## config.mk

```make
export PLATFORM = asap7
export DESIGN_NAME = gb_instr_sequencer
export DESIGN_NICKNAME = d
export VERILOG_FILES = /design/src/rtl/gb_instr_sequencer.sv
export SDC_FILE = /design/constraint.sdc
export NUM_CORES = 1
export LEC_CHECK = 0
export ABC_CLOCK_PERIOD_IN_PS = 360
export BUFFER_PORTS_ARGS = -buffer_cell BUFx2_ASAP7_75t_R
export CELL_PAD_IN_SITES_DETAIL_PLACEMENT = 0
export CELL_PAD_IN_SITES_GLOBAL_PLACEMENT = 2
export CORE_MARGIN = 1
export CORE_UTILIZATION = 37
export CORNER = TC
export CTS_CLUSTER_SIZE = 8
export DETAILED_ROUTE_END_ITERATION = 10
export PLACE_DENSITY_LB_ADDON = 0.3
export SLEW_MARGIN = 10
export SYNTH_ARGS = -nofsm -noshare
export SYNTH_HDL_FRONTEND = slang
export SYNTH_SLANG_ARGS = --single-unit
```

## constraint.sdc

```tcl
# times in ps, capacitances in fF
create_clock -name clock -period 360 [get_ports clock]
set_input_delay 36 -clock clock [delete_from_list [all_inputs] [get_ports clock]]
set_output_delay 36 -clock clock [all_outputs]
set_load 0.5 [all_outputs]
```

## src/rtl/gb_instr_sequencer.sv

```systemverilog
// gb_instr_sequencer: programmable source of instruction/valid beats.
// Supports increment, decrement, 16-bit Fibonacci LFSR and constant modes,
// a programmable beat count, abort, and backpressure from the consumer.
// All outputs are registered; the FSM is split into a state/data register
// process and a combinational next-state process.
module gb_instr_sequencer #(
  parameter int          INSTR_WIDTH = 8,
  parameter int          COUNT_WIDTH = 16,
  parameter logic [15:0] LFSR_SEED   = 16'hACE1
) (
  input  logic                   clock,
  input  logic                   reset,
  input  logic                   start,
  input  logic                   abort,
  input  logic [1:0]             mode,
  input  logic [INSTR_WIDTH-1:0] start_value,
  input  logic [COUNT_WIDTH-1:0] count,
  input  logic                   ready,
  output logic [INSTR_WIDTH-1:0] instruction,
  output logic                   valid,
  output logic                   busy,
  output logic                   done,
  output logic [COUNT_WIDTH-1:0] issued
);

  typedef enum logic [1:0] {
    IDLE = 2'd0,
    RUN  = 2'd1,
    DONE = 2'd2
  } state_t;

  localparam logic [1:0] MODE_INC   = 2'd0;
  localparam logic [1:0] MODE_DEC   = 2'd1;
  localparam logic [1:0] MODE_LFSR  = 2'd2;
  localparam logic [1:0] MODE_CONST = 2'd3;

  state_t                 state;
  state_t                 state_next;
  logic [1:0]             mode_q;
  logic [1:0]             mode_next;
  logic [COUNT_WIDTH-1:0] remaining;
  logic [COUNT_WIDTH-1:0] remaining_next;
  logic [COUNT_WIDTH-1:0] issued_next;
  logic [15:0]            lfsr;
  logic [15:0]            lfsr_next;
  logic [15:0]            lfsr_adv;
  logic [INSTR_WIDTH-1:0] instr_next;
  logic                   transfer;

  // One Fibonacci step: taps 0,2,3,5, feedback shifted in at the top.
  function automatic logic [15:0] lfsr_step(input logic [15:0] l);
    return {l[0] ^ l[2] ^ l[3] ^ l[5], l[15:1]};
  endfunction

  // Next-state, next-value and beat bookkeeping; abort outranks a transfer.
  always_comb begin
    state_next     = state;
    mode_next      = mode_q;
    remaining_next = remaining;
    issued_next    = issued;
    lfsr_next      = lfsr;
    instr_next     = instruction;
    lfsr_adv       = lfsr_step(lfsr);
    transfer       = 1'b0;
    case (state)
      IDLE: begin
        if (start) begin
          issued_next = '0;
          if (count != '0) begin
            mode_next      = mode;
            remaining_next = count;
            lfsr_next      = LFSR_SEED;
            if (mode == MODE_LFSR) begin
              instr_next = LFSR_SEED[INSTR_WIDTH-1:0];
            end else begin
              instr_next = start_value;
            end
            state_next = RUN;
          end else begin
            state_next = DONE;
          end
        end else begin
          state_next = IDLE;
        end
      end
      RUN: begin
        if (abort) begin
          state_next = IDLE;
        end else if (valid && ready) begin
          transfer       = 1'b1;
          remaining_next = remaining - COUNT_WIDTH'(1);
          issued_next    = issued + COUNT_WIDTH'(1);
          case (mode_q)
            MODE_INC:   instr_next = instruction + INSTR_WIDTH'(1);
            MODE_DEC:   instr_next = instruction - INSTR_WIDTH'(1);
            MODE_LFSR: begin
              lfsr_next  = lfsr_adv;
              instr_next = lfsr_adv[INSTR_WIDTH-1:0];
            end
            MODE_CONST: instr_next = instruction;
            default:    instr_next = instruction;
          endcase
          if (remaining == COUNT_WIDTH'(1)) begin
            state_next = DONE;
          end else begin
            state_next = RUN;
          end
        end else begin
          state_next = RUN;
        end
      end
      DONE: begin
        state_next = IDLE;
      end
      default: begin
        state_next = IDLE;
      end
    endcase
  end

  // State, data and registered outputs; outputs reflect the state being entered.
  always_ff @(posedge clock) begin
    if (reset) begin
      state       <= IDLE;
      mode_q      <= MODE_INC;
      remaining   <= '0;
      issued      <= '0;
      lfsr        <= LFSR_SEED;
      instruction <= '0;
      valid       <= 1'b0;
      busy        <= 1'b0;
      done        <= 1'b0;
    end else begin
      state       <= state_next;
      mode_q      <= mode_next;
      remaining   <= remaining_next;
      issued      <= issued_next;
      lfsr        <= lfsr_next;
      instruction <= instr_next;
      valid       <= (state_next == RUN);
      busy        <= (state_next != IDLE);
      done        <= (state_next == DONE);
    end
  end

endmodule

```

==> flow_metrics.py <==
metrics = {
    "status": {
        "outcome": "finished clean",
    },
    "setup_path": {
        "r2r_end": "instruction[1]$_SDFFE_PP0P_",
        "cp.arrival_ps": 360,
        "required_ps": 413,
        "reg2reg_depth": 5,
        "r2r_start": "state[0]$_SDFF_PP0_",
        "cp-start-kind": "flop",
        "r2r_slack_ps": 53,
        "endpoint_kind": "flop",
        "cp_max_fo": 23,
        "crit_type": "reg2reg",
    },
    "timing": {
        "hold_ws_ps": 8.579,
        "hold_viol": 0,
        "rsz0062_at_grt": "no",
        "slew_violations": 0,
        "setup_slack_ps": 53.26,
        "fin_crit_ps": 306.7,
        "tns_ps": 0,
        "tightest_slew_ps": 148.4,
        "setup_viol": 0,
        "period_share": 0.8520,
        "timing.slew.headroom": 0.5363,
        "finClkSkew_ps": 4.513,
        "timing.fmax_ghz": 3.260,
    },
    "drt": {
        "drt-total-wl_um": 1265,
        "first_iter_violations": 117,
        "drc": 0,
        "antenna_left": 0,
        "avgViaCountPerCell": 7.141,
        "wl_per_cell_um": 2.024,
        "via_count": 4463,
        "firstDrtPassIters": 3,
    },
    "finish": {
        "n_antenna_cell": 0,
        "area_delta_synth_final_pct": 13.18,
        "fin_nets": 561,
        "multi_input_area_um2": 33.81,
        "design_area_um2": 64.21,
        "drive_above_1_share": 0.3402,
        "utilization": 0.4292,
        "fin_cells": 625,
        "num-fill-cells": 786,
        "seq_area_um2": 17.79,
    },
    "floorplanning": {
        "rows": 45,
        "start_util": 0.3792,
        "fp.dieH_um": 14.38,
        "core_region_area_um2": 149.6,
        "io_pins": 58,
        "die_area_um2": 206.8,
        "fp.dieW_um": 14.38,
    },
    "placed_design": {
        "placed_cell_area_um2": 62.49,
        "pre_cts_slack_ps": 32.69,
        "dp.cells": 608,
        "dpl.hpwl_um": 930.6,
        "port_buffers": 57,
        "gp_congestion": 0.5517,
    },
    "global_routing": {
        "grt_usage": 0.07606,
        "grt_pass1_vias": 4046,
        "grt-ovfl-total": 0,
        "grt_pass1_wl_um": 2032,
        "grt_start_max_net_pins": 33,
    },
    "power": {
        "ir_drop_uv": 1795,
        "p_per_area_nw_per_um2": 7964,
        "p_total_mw": 0.5114,
        "p_leak_nw": 55.31,
        "switching_power_mw": 0.1534,
        "p_sw_frac": 0.3000,
        "clockPowerShare": 0.290,
        "comb_power_share": 0.266,
        "intPower_mw": 0.3579,
        "seqPwrFrac": 0.445,
    },
    "yosys": {
        "yosysUniqueCellTypes": 31,
        "postSynthAreaPerCell_um2": 0.1187,
        "synth_nets": 509,
        "yosys_warnings": 1,
        "syn_inst": 478,
        "synthFlopType": "DFFHQNx1",
        "seq_area_frac_synth": 0.3135,
        "synth.cell_area_um2": 56.73,
        "synth_seq_cells": 61,
        "async_flop_share": 0,
    },
    "clock_network": {
        "cts_setup_buffers": 0,
        "clock_latency_ps": 63,
        "htree_levels": 3,
        "cts_buffers": 9,
        "root_buffer": "BUFx4",
        "cts_tree": "done",
        "ctsLongestPathBuffers": 2,
        "numClockSinks": 61,
        "clk_pin_slew_ps": 21,
    },
    "run": {
        "cap_violations": 0,
    },
    "worst_hold_path": {
        "min_from": "mode[0]",
        "min_path_cells": 2,
        "holdCritPathClass": "in2reg",
        "worstHoldEndpoint": "mode_q[0]$_SDFFE_PP0P_",
    },
}
cells in the final DEF, fill, tap and decap left out, types with 2 or more instances in the layout:
| cell | n |
|---|---|
| BUFx4 | 9 |
| DFFHQNx1 | 61 |
| BUFx6f | 2 |
| OR4x1 | 10 |
| AND2x2 | 17 |
| AO21x1 | 43 |
| BUFx3 | 15 |
| AO211x2 | 3 |
| AND4x1 | 14 |
| INVx1 | 56 |
| OR2x2 | 10 |
| AND5x1 | 5 |
| AO22x1 | 3 |
| BUFx2 | 62 |
| AOI21x1 | 17 |
| BUFx4f | 2 |
| OAI21x1 | 20 |
| AOI211x1 | 2 |
| AOI221x1 | 4 |
| NAND3x1 | 2 |
| XNOR2x2 | 15 |
| NOR2x1 | 22 |
| AND3x1 | 39 |
| OR3x1 | 19 |
| OA21x2 | 28 |
| OA211x2 | 14 |
| NAND2x1 | 26 |
| OR5x1 | 4 |
| AO32x1 | 6 |
how the worst max path moves through the flow:
stage	startpoint	end	slack [ps]	cells past startpoint
after global routing	state[0]$_SDFF_PP0_	instruction[1]$_SDFFE_PP0P_	45	5
after detailed placement	count[4]	instruction[1]$_SDFFE_PP0P_	33	6
after global placement	count[4]	instruction[1]$_SDFFE_PP0P_	33	6
after CTS	state[0]$_SDFF_PP0_	instruction[1]$_SDFFE_PP0P_	59	5
final	state[0]$_SDFF_PP0_	instruction[1]$_SDFFE_PP0P_	53	5
after floorplan	state[0]$_SDFF_PP0_	remaining[1]$_SDFFE_PP0P_	81	8
routing by layer:
layer	part of all wire	GRT usage	routed length [um]
M2	0.44	0.1843	551
M3	0.46	0.1393	583
M4	0.074	0.02198	94
M5	0.028	0.02665	36
M6	0	0	0
M7	0	0	0
what timing repair did:
item / in CTS / in global routing
endpoints found under the hold margin: 0 / 1
hold buffers: 0 / 1
gates resized for setup: 0 / 0
power by group through the flow:
| stage | Sequential (mW) | Clock, mW | Combinational (mW) |
|---|---|---|---|
| floorplan | 0.229 | 0 | 0.117 |
| finish | 0.227 | 0.148 | 0.136 |
| CTS | 0.227 | 0.150 | 0.136 |
| global placement | 0.235 | 0 | 0.135 |
| detailed placement | 0.235 | 0 | 0.135 |
| global route | 0.228 | 0.158 | 0.143 |
cells in the mapped netlist, types with 14 or more instances:
cell type | count | area, um^2
DFFHQNx1 | 61 | 17.79
INVx1 | 56 | 2.449
AO21x1 | 43 | 3.762
AND3x1 | 39 | 3.412
BUFx2 | 28 | 2.041
OA21x2 | 28 | 2.858
NAND2x1 | 26 | 2.274
NOR2x1 | 22 | 1.925
OAI21x1 | 20 | 2.333
OR3x1 | 19 | 1.662
AND2x2 | 17 | 1.487
AOI21x1 | 17 | 1.983
XNOR2x2 | 15 | 2.406
AND4x1 | 14 | 1.429
OA211x2 | 14 | 1.633
critical path: stages (launching register included):
cell and delay [ps]:
DFFHQNx1 72, NAND2x1 17, OR5x1 52, OA21x2 59
NAND2x1 55, OA211x2 40
cell families after synthesis:
kind of cell / count (synthesis) / synth area share
buffers and inverters: 91 / 0.09047
XOR/XNOR: 16 / 0.04523
AO/OA/AOI/OAI: 141 / 0.2763
AND/OR/NAND/NOR: 169 / 0.2745
flip-flops: 61 / 0.3135
cell type report:
class	count	area share
tap	90	0.04087
timing repair buffer	75	0.09083
multi-input combinational	326	0.5266
sequential	61	0.2770
clock buffer	16	0.02566
inverter	57	0.03906
flip-flops by register name (all words and copies together), names as in the netlist:
register and flops:
busy 1, done 1, instruction 8, issued 16, lfsr 16, mode_q 2
remaining 16, state 1
(Power assumes the default switching activity.)
